<file path="src/rtl/soc_timer_event_arbiter_pkg.sv">
// Shared types and the round-robin search used by the timer event arbiter.
package soc_timer_pkg;

  localparam int TIMER_MAX = 16;

  typedef logic [3:0] timer_id_t;

  // Find the first set request after 'last', wrapping through all 16 positions.
  // The result is {found, id}. Positions that are not wired to a timer must be
  // driven 0 by the caller so that the search skips them.
  function automatic logic [4:0] rr_pick(input logic [TIMER_MAX-1:0] req,
                                         input timer_id_t last);
    logic      found;
    timer_id_t id;
    timer_id_t idx;
    found = 1'b0;
    id    = '0;
    for (int off = 1; off <= TIMER_MAX; off++) begin
      idx = last + timer_id_t'(off);
      if (!found && req[idx]) begin
        found = 1'b1;
        id    = idx;
      end
    end
    return {found, id};
  endfunction

endpackage

</file>
<file path="src/rtl/soc_timer_event_arbiter_if.sv">
// Consumer-side event handshake: the head of the event queue and its ready.
interface soc_timer_event_arbiter_if;
  import soc_timer_pkg::*;

  logic      evt_valid;
  timer_id_t evt_id;
  logic      evt_ready;

  modport master (output evt_valid, output evt_id, input evt_ready);
  modport slave  (input evt_valid, input evt_id, output evt_ready);

endinterface

</file>
<file path="src/rtl/soc_timer_event_arbiter_fifo.sv">
// Small synchronous FIFO for peripheral event IDs. A push is accepted when not
// full, or when full with a pop on the same edge; a pop is ignored when empty.
module soc_event_fifo #(
  parameter int WIDTH = 4,
  parameter int DEPTH = 4
) (
  input  logic                     clk,
  input  logic                     res,
  input  logic                     push,
  input  logic [WIDTH-1:0]         din,
  output logic                     full,
  input  logic                     pop,
  output logic [WIDTH-1:0]         dout,
  output logic                     empty,
  output logic [$clog2(DEPTH):0]   count
);

  localparam int AW = $clog2(DEPTH);
  localparam int CW = AW + 1;

  logic [WIDTH-1:0] r_mem [DEPTH];
  logic [AW-1:0]    r_wr_ptr;
  logic [AW-1:0]    r_rd_ptr;
  logic [CW-1:0]    r_count;
  logic             w_do_push;
  logic             w_do_pop;

  assign full      = (r_count == CW'(DEPTH));
  assign empty     = (r_count == '0);
  assign count     = r_count;
  assign dout      = r_mem[r_rd_ptr];
  assign w_do_pop  = pop && !empty;
  assign w_do_push = push && (!full || w_do_pop);

  // Storage write and pointer/count bookkeeping; pointers wrap naturally.
  always_ff @(posedge clk or negedge res) begin
    if (!res) begin
      for (int i = 0; i < DEPTH; i++) r_mem[i] <= '0;
      r_wr_ptr <= '0;
      r_rd_ptr <= '0;
      r_count  <= '0;
    end else begin
      if (w_do_push) begin
        r_mem[r_wr_ptr] <= din;
        r_wr_ptr        <= r_wr_ptr + AW'(1);
      end
      if (w_do_pop) r_rd_ptr <= r_rd_ptr + AW'(1);
      if (w_do_push && !w_do_pop)      r_count <= r_count + CW'(1);
      else if (w_do_pop && !w_do_push) r_count <= r_count - CW'(1);
    end
  end

endmodule

</file>
<file path="src/rtl/soc_timer_event_arbiter.sv">
// Latches timer expiry pulses into pending bits, grants one pending timer per
// cycle round-robin into an ID queue, and flags events lost to coalescing.
module soc_timer_event_arbiter
  import soc_timer_pkg::*;
#(
  parameter int TIMER_COUNT = 16,
  parameter int FIFO_DEPTH  = 4
) (
  input  logic                   clk,
  input  logic                   res,
  input  logic [TIMER_COUNT-1:0] event_pulse,
  input  logic [TIMER_COUNT-1:0] event_mask,
  output logic [TIMER_COUNT-1:0] pending,
  output logic                   irq,
  output logic                   overflow,
  input  logic                   overflow_clear,
  soc_timer_event_arbiter_if.master evt_if
);

  localparam timer_id_t RR_RESET = timer_id_t'(TIMER_COUNT - 1);
  localparam int        CW       = $clog2(FIFO_DEPTH) + 1;

  logic [TIMER_COUNT-1:0] r_pending;
  timer_id_t              r_rr_last;
  logic                   r_overflow;

  logic [TIMER_MAX-1:0]   w_req;
  logic [4:0]             w_pick;
  timer_id_t              w_pick_id;
  logic                   w_pick_found;
  logic                   w_full;
  logic                   w_empty;
  logic [CW-1:0]          w_count;
  timer_id_t              w_dout;
  logic                   w_pop;
  logic                   w_can_push;
  logic                   w_grant;
  logic [TIMER_COUNT-1:0] w_set;
  logic [TIMER_COUNT-1:0] w_gnt_oh;
  logic                   w_lost;

  // Widen pending to the full search space; unused positions stay 0 so they are skipped.
  always_comb begin
    w_req = '0;
    for (int i = 0; i < TIMER_COUNT; i++) w_req[i] = r_pending[i];
  end

  assign w_pick       = rr_pick(w_req, r_rr_last);
  assign w_pick_found = w_pick[4];
  assign w_pick_id    = w_pick[3:0];

  assign w_pop      = !w_empty && evt_if.evt_ready;
  assign w_can_push = !w_full || w_pop;
  assign w_grant    = w_pick_found && w_can_push;
  assign w_set      = event_pulse & event_mask;

  // One-hot of this cycle's grant, and detection of pulses merged into a waiting bit.
  always_comb begin
    w_gnt_oh = '0;
    for (int i = 0; i < TIMER_COUNT; i++)
      w_gnt_oh[i] = w_grant && (w_pick_id == timer_id_t'(i));
    w_lost = |(w_set & r_pending & ~w_gnt_oh);
  end

  // Pending, round-robin pointer and sticky overflow; a new pulse wins over a grant clear.
  always_ff @(posedge clk or negedge res) begin
    if (!res) begin
      r_pending  <= '0;
      r_rr_last  <= RR_RESET;
      r_overflow <= 1'b0;
    end else begin
      r_pending <= (r_pending & ~w_gnt_oh) | w_set;
      if (w_grant) r_rr_last <= w_pick_id;
      if (w_lost)              r_overflow <= 1'b1;
      else if (overflow_clear) r_overflow <= 1'b0;
    end
  end

  soc_event_fifo #(
    .WIDTH (4),
    .DEPTH (FIFO_DEPTH)
  ) u_fifo (
    .clk   (clk),
    .res   (res),
    .push  (w_grant),
    .din   (w_pick_id),
    .full  (w_full),
    .pop   (w_pop),
    .dout  (w_dout),
    .empty (w_empty),
    .count (w_count)
  );

  // All outputs decode flops only, so nothing combinational reaches them from the pulses.
  assign evt_if.evt_valid = !w_empty;
  assign evt_if.evt_id    = w_empty ? '0 : w_dout;
  assign irq              = (w_count != '0);
  assign pending          = r_pending;
  assign overflow         = r_overflow;

endmodule

</file>
<file path="src/flat_wrapper.sv">
// flat-port wrapper written by rule: the top's interface ports become plain ports
module soc_timer_event_arbiter_flat import soc_timer_pkg::*;
#(
  parameter int TIMER_COUNT = 16,
  parameter int FIFO_DEPTH  = 4
)
  (clk, res, event_pulse, event_mask, pending, irq, overflow, overflow_clear, evt_if_evt_valid, evt_if_evt_id, evt_if_evt_ready);
  soc_timer_event_arbiter_if evt_if_i ();
  input  logic clk;
  input  logic res;
  input  logic [TIMER_COUNT-1:0] event_pulse;
  input  logic [TIMER_COUNT-1:0] event_mask;
  output logic [TIMER_COUNT-1:0] pending;
  output logic irq;
  output logic overflow;
  input  logic overflow_clear;
  output wire logic [$bits(evt_if_i.evt_valid)-1:0] evt_if_evt_valid;
  output wire logic [$bits(evt_if_i.evt_id)-1:0] evt_if_evt_id;
  input wire logic [$bits(evt_if_i.evt_ready)-1:0] evt_if_evt_ready;
  assign evt_if_evt_valid = evt_if_i.evt_valid;
  assign evt_if_evt_id = evt_if_i.evt_id;
  assign evt_if_i.evt_ready = evt_if_evt_ready;
  soc_timer_event_arbiter #(.TIMER_COUNT(TIMER_COUNT), .FIFO_DEPTH(FIFO_DEPTH)) u_core (.clk(clk), .res(res), .event_pulse(event_pulse), .event_mask(event_mask), .pending(pending), .irq(irq), .overflow(overflow), .overflow_clear(overflow_clear), .evt_if(evt_if_i));
endmodule
</file>
<file path="config.mk">
export PLATFORM = ihp-sg13g2
export DESIGN_NAME = soc_timer_event_arbiter_flat
export DESIGN_NICKNAME = d
export VERILOG_FILES = /design/src/rtl/soc_timer_event_arbiter_pkg.sv /design/src/rtl/soc_timer_event_arbiter_if.sv /design/src/rtl/soc_timer_event_arbiter_fifo.sv /design/src/rtl/soc_timer_event_arbiter.sv /design/src/flat_wrapper.sv
export SDC_FILE = /design/constraint.sdc
export NUM_CORES = 1
export LEC_CHECK = 0
export BUFFER_PORTS_ARGS = -buffer_cell sg13g2_buf_2
export CORE_AREA = 18 18 144 147
export CTS_BUF_LIST = sg13g2_buf_8 sg13g2_buf_16
export DETAILED_ROUTE_END_ITERATION = 6
export DIE_AREA = 0 0 162 165
export PLACE_DENSITY = 0.79
export SYNTH_ARGS = -nofsm -noshare
export SYNTH_HDL_FRONTEND = slang
export SYNTH_SLANG_ARGS = --single-unit
</file>
<file path="constraint.sdc">
create_clock -name clk -period 3.5 [get_ports clk]
set_clock_uncertainty 0.05 [all_clocks]
set_input_delay 0.525 -clock clk [delete_from_list [all_inputs] [get_ports clk]]
set_output_delay 0.525 -clock clk [all_outputs]
set_load 0.1 [all_outputs]
</file>
# Yosys cells after proc, flatten, opt, wreduce, memory -nomap -nowiden
# Index checks and enable logic that the tools add are counted.
dict set report word_totals {
  regBits 44
  in_bits 36
  output_inout_bits 23
  elab_cells 212
}
dict set report classes {
  add_sub_neg 19
  order_cmp 19
  eq_ne 16
  mux 75
  bitwise_logic 8
  n_reduce_logical 65
}
# op count
set op_table {}
lappend op_table {{less-than comparator 4 x 5 -> 1 bit, second input constant} 16}
lappend op_table {{2-to-1 mux 4 bit} 20}
lappend op_table {{bitwise AND 16 bit} 4}
lappend op_table {{binary-select mux 1 bit (select 4 bit)} 16}
lappend op_table {{logical AND 1 bit} 38}
lappend op_table {{2-to-1 mux 1 bit} 34}
lappend op_table {{adder 4 bit, second input constant} 8}
lappend op_table {{== test 4 bit, second input constant} 8}
lappend op_table {{zero test 1 bit} 19}
lappend op_table {{adder 4 x 3 -> 4 bit, second input constant} 4}
lappend op_table {{bitwise mux 16 bit} 1}
lappend op_table {{== test 4 x 3 -> 1 bit, second input constant} 4}
lappend op_table {{inverter 16 bit} 1}
lappend op_table {{bitwise OR 16 bit} 1}
lappend op_table {{OR reduction 16 bit} 1}
lappend op_table {{adder 4 x 2 -> 4 bit, second input constant} 2}
lappend op_table {{binary-select mux 4 bit (select 2 bit)} 1}
lappend op_table {{demux 4 bit (select 2 bit)} 1}
lappend op_table {{== test 4 x 2 -> 1 bit, second input constant} 2}
lappend op_table {{greater-or-equal comparator 3 bit, second input constant} 2}
lappend op_table {{2-to-1 mux 3 bit} 2}
lappend op_table {{inverter 2 -> 3 bit} 2}
lappend op_table {{adder 2 x 1 -> 2 bit, second input constant} 2}
lappend op_table {{adder 4 x 1 -> 4 bit, second input constant} 1}
lappend op_table {{10 further kinds} 12}

# Longest topological paths before layout
# Gate-level depths: netlist of run 1.
dict set report logic_depth {
  depth_word 55
  depth_mapped 18
  ltp_nobuf 12
}

# Hierarchy
# Synthesis of run 1 repeated with hierarchy kept, for this count alone.
dict set report hier_totals {
  hier_cells 602
  area_unflattened_um2 9031.1
}
# module n_inst cells_each area_each_um2 seq_area_each_um2
set by_module_without_submodules {}
lappend by_module_without_submodules {soc_timer_event_arbiter 1 515 6979.1 1028.8}
lappend by_module_without_submodules {soc_event_fifo 1 87 2052.0 1126.7}

# Worst setup path after synthesis of run 1
# Ideal clock, no wire load.
dict set report synth_path {
  path_type {reg2reg}
  from {register u_core.r_pending[4] (netlist: u_core.pending[4])}
  to {register u_core.r_overflow (netlist: u_core.overflow)}
  setup_time_ns 0.136
  arrival_ns 2.453
  required_time_ns 3.314
  setup_slack_ns 0.862
  stages_incl_launch_ff 16
  path_buffers 4
  synth_period_minus_slack_ns 2.638
  cell_sequence {dfrbpq_1 > buf_2 > buf_2 > mux4_1 > mux4_1 > nor4_2 > nand4_1 > buf_4 > nor4_2 > nor4_1 > a22oi_1 > and3_1 > buf_1 > mux2_1 > nor4_1 > nand4_1}
}
dict set report synth_via {
  elab_chain_len 54
  word_cells_on_any_way 133
  cone_classes {eq/ne (15); mux (65); bitwise (3); reduce/logical (50)}
}
# item line_no
set synth_lines {}
lappend synth_lines {{from (decl)} soc_timer_event_arbiter.sv:23} ;# logic [TIMER_COUNT-1:0] r_pending;
lappend synth_lines {{from (signal assigned)} soc_timer_event_arbiter.sv:72} ;# r_pending <= (r_pending & ~w_gnt_oh) | w_set;
lappend synth_lines {{binary-select mux 1 bit (select 4 bit)} soc_timer_event_arbiter_pkg.sv:20} ;# if (!found && req[idx]) begin
lappend synth_lines {{2-to-1 mux 1 bit (not written as such)} soc_timer_event_arbiter_pkg.sv:20}
lappend synth_lines {{2-to-1 mux 1 bit} soc_timer_event_arbiter_pkg.sv:20}
lappend synth_lines {{zero test 1 bit} soc_timer_event_arbiter_pkg.sv:20}
lappend synth_lines {{logical AND 1 bit} soc_timer_event_arbiter_pkg.sv:20}
lappend synth_lines {{2-to-1 mux 1 bit} soc_timer_event_arbiter_pkg.sv:20}
lappend synth_lines {{zero test 1 bit} soc_timer_event_arbiter_pkg.sv:20}
lappend synth_lines {{logical AND 1 bit} soc_timer_event_arbiter_pkg.sv:20}
lappend synth_lines {{[... 38 more ...]} --}
lappend synth_lines {{logical AND 1 bit} soc_timer_event_arbiter_pkg.sv:20}
lappend synth_lines {{2-to-1 mux 4 bit / 2-to-1 mux 1 bit (equally long branches)} soc_timer_event_arbiter_pkg.sv:20}
lappend synth_lines {{== test 4 x 1 -> 1 bit, or another cell as far along} soc_timer_event_arbiter.sv:61} ;# w_gnt_oh[i] = w_grant && (w_pick_id == timer_id_t'(i));
lappend synth_lines {{logical AND 1 bit} soc_timer_event_arbiter.sv:61}
lappend synth_lines {{inverter 16 bit} soc_timer_event_arbiter.sv:62} ;# w_lost = |(w_set & r_pending & ~w_gnt_oh);
lappend synth_lines {{bitwise AND 16 bit (*)} soc_timer_event_arbiter.sv:62}
lappend synth_lines {{OR reduction 16 bit (*)} soc_timer_event_arbiter.sv:62}
lappend synth_lines {{2-to-1 mux 1 bit / nonzero test 2 bit (equally long branches)} --}
lappend synth_lines {{to (signal assigned)} soc_timer_event_arbiter.sv:70} ;# r_overflow <= 1'b0;
lappend synth_lines {{to (signal assigned)} soc_timer_event_arbiter.sv:74} ;# if (w_lost) r_overflow <= 1'b1;
lappend synth_lines {{to (signal assigned)} soc_timer_event_arbiter.sv:75} ;# else if (overflow_clear) r_overflow <= 1'b0;
lappend synth_lines {{to (decl)} soc_timer_event_arbiter.sv:25} ;# logic r_overflow;
# Mark *: on every way between the ends. The rest lies on a longest branch, timed or not. The select of a mux whose other input is x is not followed.
# A chain may end at the register's enable or synchronous reset.

# Worst setup path after layout of run 1
dict set report layout_path {
  from {register u_core.r_rr_last[1]}
  to {register u_core.r_overflow (netlist: u_core.overflow)}
}
dict set report layout_via {
  elab_chain_len 55
  word_cells_on_any_way 147
  cone_classes {add/sub (15); eq/ne (15); mux (65); bitwise (2); reduce/logical (50)}
}
# item line_no
set layout_lines {}
lappend layout_lines {{from (decl)} soc_timer_event_arbiter.sv:24} ;# timer_id_t r_rr_last;
lappend layout_lines {{from (signal assigned)} soc_timer_event_arbiter.sv:73} ;# if (w_grant) r_rr_last <= w_pick_id;
lappend layout_lines {{adder 4 x 1 -> 4 bit} soc_timer_event_arbiter_pkg.sv:19} ;# idx = last + timer_id_t'(off);
lappend layout_lines {{binary-select mux 1 bit (select 4 bit)} soc_timer_event_arbiter_pkg.sv:20}
lappend layout_lines {{2-to-1 mux 1 bit (not written as such)} soc_timer_event_arbiter_pkg.sv:20}
lappend layout_lines {{2-to-1 mux 1 bit} soc_timer_event_arbiter_pkg.sv:20}
lappend layout_lines {{zero test 1 bit} soc_timer_event_arbiter_pkg.sv:20}
lappend layout_lines {{logical AND 1 bit} soc_timer_event_arbiter_pkg.sv:20}
lappend layout_lines {{2-to-1 mux 1 bit} soc_timer_event_arbiter_pkg.sv:20}
lappend layout_lines {{zero test 1 bit} soc_timer_event_arbiter_pkg.sv:20}
lappend layout_lines {{[... 39 more ...]} --}
lappend layout_lines {{logical AND 1 bit} soc_timer_event_arbiter_pkg.sv:20}
lappend layout_lines {{2-to-1 mux 4 bit / 2-to-1 mux 1 bit (equally long branches)} soc_timer_event_arbiter_pkg.sv:20}
lappend layout_lines {{== test 4 x 1 -> 1 bit, or another cell as far along} soc_timer_event_arbiter.sv:61}
lappend layout_lines {{logical AND 1 bit} soc_timer_event_arbiter.sv:61}
lappend layout_lines {{inverter 16 bit (*)} soc_timer_event_arbiter.sv:62}
lappend layout_lines {{bitwise AND 16 bit (*)} soc_timer_event_arbiter.sv:62}
lappend layout_lines {{OR reduction 16 bit (*)} soc_timer_event_arbiter.sv:62}
lappend layout_lines {{2-to-1 mux 1 bit / nonzero test 2 bit (equally long branches)} --}
# Marked as above.

==> results of run 1 <==
## routing by layer
metal	vias up	track usage (%)	wire length, um
Metal5	-	0	25
Metal2	2495	28.3	10100
Metal3	345	16.6	9470
Metal4	4	0.902	2120
Metal1	2512	-	-
## final cells by class
| class | instances | area [sq um] | share of cell area, % |
|---|---|---|---|
| timing repair buffer | 132 | 1080 | 10.8 |
| inverter | 39 | 220 | 2.18 |
| clock inverter | 4 | 21.8 | 0.217 |
| sequential | 44 | 2160 | 21.5 |
| multi-input combinational | 476 | 6360 | 63.3 |
| clock buffer | 9 | 212 | 2.11 |
## cells by family after synthesis
group,after synthesis,synth area share (%)
flops,44,22.3
simple gates,248,24.9
mux,94,25.7
compound gates,117,12.6
xor+xnor,17,2.56
buf+inv,107,11.8
## state kept, by name (all words and copies together) (netlist names)
name	count
u_core.r_rr_last	4
u_core.overflow	1
u_core.u_fifo.r_wr_ptr	2
u_core.u_fifo.r_mem	16
u_core.pending	16
u_core.u_fifo.count	3
u_core.u_fifo.r_rd_ptr	2
## final timing paths
path / slack, ns / end / startpoint / depth (start not counted)
worst max-delay path: 0.20 / u_core.overflow / u_core.r_rr_last[1] / 14
worst min-delay path: 0.26 / u_core.u_fifo.r_mem[3] / u_core.u_fifo.r_mem[3] / 2
worst max register to register: 0.20 / u_core.overflow / u_core.r_rr_last[1] / 14
worst min register to register: 0.26 / u_core.u_fifo.r_mem[3] / u_core.u_fifo.r_mem[3] / 2
max in group asynchronous: 2.16 / u_core.pending[2] / res / 4
min in group asynchronous: 0.49 / u_core.u_fifo.r_mem[11] / res / 1
## what timing repair did
| item | 4_1_cts | 5_1_grt |
|---|---|---|
| hold buffers | 0 | 0 |
| resized for setup | 0 | 1 |
| hold endpoints to repair | 0 | 0 |
| setup endpoints to repair | 0 | 1 |
| setup buffers | 0 | 3 |
## through the flow
step	hold WS (ns)	cells	setup WS (ns)
after floorplan	0.212	627	0.862
after global placement	0.225	688	0.274
after detailed placement	0.235	688	0.205
after CTS	0.256	701	0.186
after global routing	0.271	704	0.0466
final	0.256	704	0.195
## worst reg2reg max path, delay by kind of cell, from the launching register on
| kind | cells | stage delay, ns |
|---|---|---|
| multiplexers | 2 | 0.53 |
| buffers and inverters | 3 | 0.63 |
| AO/OA/AOI/OAI | 3 | 0.57 |
| AND/OR/NAND/NOR | 6 | 1.09 |
| flip-flops | 1 | 0.28 |
## synthesized netlist by cell type (5+ instances only)
library cell  instances  area [sq um]
a21o_1               12           152
a21oi_1              37           336
a221oi_1             10           145
a22oi_1              23           250
and2_1               11          99.8
and3_1                8           102
buf_1                22           160
buf_2                22           200
buf_4                10           145
buf_8                10           236
dfrbpq_1             44          2160
inv_1                37           201
mux2_1               55           998
mux4_1               39          1490
nand2_1              39           283
nand2_2               6          65.3
nand2b_1             18           163
nand3_1              39           354
nand4_1              13           142
nor2_1               34           247
nor2b_1               8          72.6
nor3_1               17           154
nor3_2                8           131
nor4_1               13           142
nor4_2                5           109
o21ai_1              32           290
or2_1                 8          72.6
or3_1                 5          63.5
xnor2_1              13           189
==> out/results.tsv, run 1 <==
metric	value	unit
crit_slowest_cell	dfrbpq_1	
ys.warnings.count	1	
die_x	162	um
fmax	303	MHz
stdcell_area	10000	sq um
maxSlewViolCount	0	
syn_avg_cell_area	15.4	sq um
rows	33	
cp_top_family	simple AND/OR/NAND/NOR gates	
synth_flop_cell	dfrbpq_1	
detail_route.wl_per_cell	30.9	um
max_stage_delay	0.28	ns
tritoncts	done	
hpwl	17.7	mm
numCtsBuffers	9	
vias	5356	
synth.distinct_cells	41	
final_antenna_net_count	0	
syn_area	9650	sq um
antenna_found_initial	0	
start_util	61.5	%
firstDrtPassIters	5	
tightest_slew	0.449	ns
status	finished clean	
place.gp.congestion	0.605	
slew_headroom	82.1	%
finalSetupViolCount	0	
via_per_inst	7.61	
n_antenna_cell	0	
port-buffer-count	58	
grt.overflow.total	0	
final_common_cell	buf_1	
placed_cell_area	9780	sq um
finish.utilization	64.1	%
grt_pass1_vias	5305	
final_cell_mix	buf_1 (67), buf_2 (64), mux2_1 (55)	
finalHoldViolations	0	
required	3.48	ns
ys_seq_area_share	22.3	%
nWellTaps	0	
critical_path.max_fanout	8	
min_period_over_period	94.4	%
layout-drive-gt1-share	15.2	%
n_fill_cell	779	
hold_class	reg -> reg	
clock_sinks	44	
grt_usage	11.1	%
drt_iter0_drc	575	
routed_wl	21.7	mm
grt_setup_unrepaired	false	
syn_inst	627	
fp.dieArea	26700	sq um
setup_tns	0	ns
grt_pass1_wl	34.5	mm
critPathArrivalTime	3.28	ns
path_buf_inv	3	
grt_max_degree	9	
path_clk_slew	0.03	ns
core	15700	sq um
area_delta_synth_final	4.12	%
cts_root_buf	buf_8	
clock_latency	0.17	ns
worstSetupPathType	reg -> reg	
die_y	165	um
clock_path_buffers	2	
layout_min_cycle_time	3.30	ns
synthesis.nets	663	
ys_ff_latch	44	
num_io_pins	59	
end_kind	flip-flop	
path_cells	buf_2 -> buf_1 -> buf_1 -> mux4_1 -> mux4_1 -> nor3_2 -> nand3_1 -> o21ai_1 -> a221oi_1 -> nand2b_2 -> nor2_2 -> a21oi_1 -> nor4_1 -> nand4_1	
max_cap_violations	0	
drc_errors	0	
htree_levels	3	
start_kind	flip-flop	
final_nets	738	
fanout_violations	0	
Power of run 1 is left out: the tool's default activity adds up to more than one toggle a clock period on the data nets, which glitch-free logic cannot reach.
==> run 2, diff against run 1 <==
- BUFFER_PORTS_ARGS: -buffer_cell sg13g2_buf_2 -> unset
- CORE_AREA: 18 18 144 147 -> 18 18 141 144
- CTS_BUF_LIST: sg13g2_buf_8 sg13g2_buf_16 -> sg13g2_buf_8
- DIE_AREA: 0 0 162 165 -> 0 0 159 162
- DONT_BUFFER_PORTS: unset -> 1
- PLACE_DENSITY: 0.79 -> 0.78
==> out/results.tsv, run 2 (synthesized netlist as in run 1, its figures left out) <==
metric	value	unit
tightest_slew	0.865	ns
area_delta_synth_final	-0.790	%
final_nets	689	
rows	33	
n_fill_cell	786	
fmax	304	MHz
place.gp.congestion	0.558	
slew_headroom	65.5	%
vias	5224	
die_x	159	um
timing.rr.start	u_core.r_rr_last[1]	
clock_latency	0.17	ns
final_antenna_net_count	0	
start_util	63.2	%
grt_pass1_vias	5040	
htree_levels	3	
nWellTaps	0	
start_kind	flip-flop	
worstSetupPathType	reg -> reg	
num_io_pins	59	
grt_max_degree	45	
rr_worst_depth	14	
die_y	162	um
final_common_cell	buf_1	
dp_cells	634	
stdcell_count	655	
cts_root_buf	buf_8	
drc_errors	0	
dr_wl_metal4	2.05	mm
numCtsBuffers	9	
min_period_over_period	94.0	%
grt.overflow.total	0	
end_kind	flip-flop	
clock_path_buffers	2	
min_to	u_core.u_fifo.r_mem[3]	
routed_wl	21.6	mm
detail_route.wl_per_cell	33.0	um
min_path_cells	2	
grt_usage	11.3	%
dr_wl_metal3	9.60	mm
tritoncts	done	
finalHoldViolations	0	
layout_min_cycle_time	3.29	ns
grt_pass1_wl	34.0	mm
firstDrtPassIters	4	
port-buffer-count	0	
final_cell_mix	buf_1 (80), mux2_1 (55), dfrbpq_1 (44)	
hpwl	17.4	mm
path_clk_slew	0.03	ns
hold_class	reg -> reg	
fp.dieArea	25800	sq um
core	15300	sq um
max_cap_violations	0	
cts_hold_buf	0	
critPathArrivalTime	3.28	ns
status	finished clean	
stdcell_area	9570	sq um
crit-reg2reg-capture	u_core.overflow	
finalSetupViolCount	0	
drt_iter0_drc	620	
antenna_found_initial	0	
drt-metal2-wl	9.87	mm
n_antenna_cell	0	
hp-start	u_core.u_fifo.r_mem[3]	
reg2reg_slack	0.21	ns
layout-drive-gt1-share	6.87	%
placed_cell_area	9280	sq um
via_per_inst	7.98	
maxSlewViolCount	0	
fanout_violations	0	
hold_ws	0.239	ns
required	3.49	ns
critical_path.max_fanout	8	
clock_sinks	44	
-- run 2: cell type report --
type / count / area [sq um] / share of cell area, %
Clock inverter: 4 / 21.8 / 0.227
Inverter: 39 / 220 / 2.29
Sequential cell: 44 / 2160 / 22.5
Multi-Input combinational cell: 476 / 6360 / 66.4
Clock buffer: 9 / 212 / 2.22
Timing Repair Buffer: 83 / 608 / 6.35
-- run 2: how the worst max path moves through the flow --
stage                     depth (start not counted)         endpoint  slack [ns]           startpoint
after floorplan                                  15  u_core.overflow        0.86    u_core.pending[4]
after global placement                           15  u_core.overflow        0.20  u_core.r_rr_last[0]
after detailed placement                         15  u_core.overflow        0.12  u_core.r_rr_last[0]
after CTS                                        15  u_core.overflow        0.12  u_core.r_rr_last[0]
after global routing                             15  u_core.overflow      -0.006  u_core.r_rr_last[1]
final                                            14  u_core.overflow        0.21  u_core.r_rr_last[1]
-- run 2: worst max-delay path, stage by stage, from the launching register on --
cell      delay, ns
dfrbpq_1       0.24
buf_1          0.16
buf_1          0.29
mux4_1         0.31
mux4_1         0.26
or3_1          0.25
o21ai_1        0.12
a22oi_1        0.09
nor4_2         0.19
nand3_1        0.26
buf_1          0.20
nor2_2         0.21
nand2_2        0.10
a221oi_1       0.27
nand4_1        0.15
-- run 2: through the flow --
| step | setup TNS [ns] | setup slack [ns] | util (%) |
|---|---|---|---|
| 6_report | 0 | 0.211 | 62.7 |
| 5_1_grt | -0.00591 | -0.00591 | 62.7 |
| 4_1_cts | 0 | 0.124 | 62.3 |
| 3_5_place_dp | 0 | 0.124 | 60.8 |
| 3_3_place_gp | 0 | 0.202 | 60.8 |
| 2_1_floorplan | 0 | 0.862 | - |
-- run 2: per-layer routing --
metal | track usage [%] | share of wire (%) | vias up
Metal1 | - | - | 2407
Metal2 | 29.2 | 46 | 2443
Metal3 | 17.1 | 44 | 366
Metal4 | 0.662 | 9.5 | 8
Metal5 | 0 | 0.42 | -
-- run 2: repair_timing --
item	CTS	global route
gates resized for setup	0	1
setup endpoints to repair	0	1
setup buffers	0	8
Power of run 2 is left out for the same reason.
==> run 3, diff against run 2 <==
- CELL_PAD_IN_SITES_DETAIL_PLACEMENT: unset -> 1
- CELL_PAD_IN_SITES_GLOBAL_PLACEMENT: unset -> 1
- CORE_AREA: 18 18 141 144 -> 18 18 154 157
- DIE_AREA: 0 0 159 162 -> 0 0 172 175
- PLACE_DENSITY: 0.78 -> 0.8
==> out/results.tsv, run 3 (synthesized netlist as in run 1, its figures left out) <==
metric	value	unit
fp.dieArea	30100	sq um
final_antenna_net_count	0	
vias	5145	
port-buffer-count	0	
cts_hold_buf	0	
antenna_found_initial	0	
status	finished clean	
die_x	172	um
maxSlewViolCount	0	
stdcell_area	9540	sq um
via_per_inst	7.93	
final_cell_mix	buf_1 (71), mux2_1 (55), dfrbpq_1 (44)	
firstDrtPassIters	4	
start_util	52.4	%
max_stage_delay	0.36	ns
grt_max_degree	45	
max_cap_violations	0	
layout_min_cycle_time	3.31	ns
grt_pass1_vias	5249	
crit_top_cell	buf_1	
numCtsBuffers	9	
reg2reg_slack	0.19	ns
place.gp.congestion	0.568	
final_common_cell	buf_1	
placed_cell_area	9280	sq um
finalHoldViolations	0	
path_clk_slew	0.03	ns
fanout_violations	0	
critPathArrivalTime	3.30	ns
crit_slowest_cell	nand4_1	
final_nets	683	
num_io_pins	59	
finalSetupViolCount	0	
rr_worst_depth	15	
cts_root_buf	buf_8	
n_antenna_cell	0	
drc_errors	0	
postCtsResizedCells	0	
crit-reg2reg-capture	u_core.overflow	
min_path_cells	2	
core	18400	sq um
area_delta_synth_final	-1.17	%
min_to	u_core.u_fifo.r_mem[3]	
pre_cts_slack	0.197	ns
end_kind	flip-flop	
nWellTaps	0	
drt_iter0_drc	462	
clock_sinks	44	
grt_usage	11.0	%
routed_wl	24.4	mm
clock_path_buffers	2	
grt_pass1_wl	37.9	mm
start_kind	flip-flop	
hpwl	19.9	mm
layout-drive-gt1-share	7.24	%
grt.overflow.total	0	
min_period_over_period	94.5	%
rows	36	
worstSetupPathType	reg -> reg	
slew_headroom	65.4	%
critical_path.max_fanout	7	
post_cts.repair.setup_buffers	0	
die_y	175	um
hold_class	reg -> reg	
finish.utilization	51.8	%
path_buf_inv	4	
tritoncts	done	
tightest_slew	0.866	ns
path_cells	buf_1 -> buf_2 -> buf_1 -> mux4_1 -> mux4_1 -> nor4_2 -> nand4_1 -> buf_1 -> nor3_2 -> nor4_1 -> a22oi_1 -> and4_1 -> a21oi_1 -> nor3_2 -> nand4_1	
required	3.49	ns
clock_latency	0.17	ns
hp-start	u_core.u_fifo.r_mem[3]	
hold_ws	0.271	ns
cp_top_family	simple AND/OR/NAND/NOR gates	
detail_route.wl_per_cell	37.5	um
htree_levels	3	
worst_slack	0.191	ns
timing.rr.start	u_core.r_rr_last[1]	
fmax	302	MHz
==> run 3: cell types whose count changed in the layout (fill, tap and decap cells not counted) <==
cell,before,now
buf_1,80,71
buf_2,3,5
buf_4,0,1
nor2b_1,7,8
nor2b_2,3,2
==> run 3: how the worst max path moves through the flow <==
stage               cells after the start           startpoint              end  slack [ns]
global placement                       13  u_core.r_rr_last[1]  u_core.overflow        0.38
CTS                                    14  u_core.r_rr_last[1]  u_core.overflow        0.20
global route                           15  u_core.r_rr_last[1]  u_core.overflow      -0.007
detailed placement                     13  u_core.r_rr_last[2]  u_core.overflow        0.20
floorplan                              15    u_core.pending[4]  u_core.overflow        0.86
finish                                 15  u_core.r_rr_last[1]  u_core.overflow        0.19
==> run 3: layout make-up <==
| cell class | count | area [sq um] |
|---|---|---|
| clock buffers | 9 | 212 |
| fillers | 1286 | 8880 |
| multi-input cells | 476 | 6350 |
| flip-flops and latches | 44 | 2160 |
| clock inverters | 4 | 21.8 |
| repair buffers | 77 | 575 |
| inverters | 39 | 220 |
==> run 3: worst register-to-register path, delay by kind of cell (launching register included) <==
kind | cells | stage delay [ns]
AND/OR/NAND/NOR | 7 | 1.37
buffers and inverters | 4 | 0.75
multiplexers | 2 | 0.45
AO/OA/AOI/OAI | 2 | 0.33
flip-flops | 1 | 0.22
==> run 3: metrics by stage <==
step | instances | setup TNS, ns
detailed placement | 633 | 0
finish | 649 | 0
floorplan | 627 | 0
CTS | 646 | 0
global route | 649 | -0.00733
global placement | 633 | 0
==> run 3: per-layer routing <==
metal	vias up	GRT usage, %	wire length, um
Metal5	-	0	0
Metal4	0	0.781	1470
Metal3	228	16.7	10600
Metal2	2513	27.6	12300
Metal1	2404	-	-
Power of run 3 is left out for the same reason.
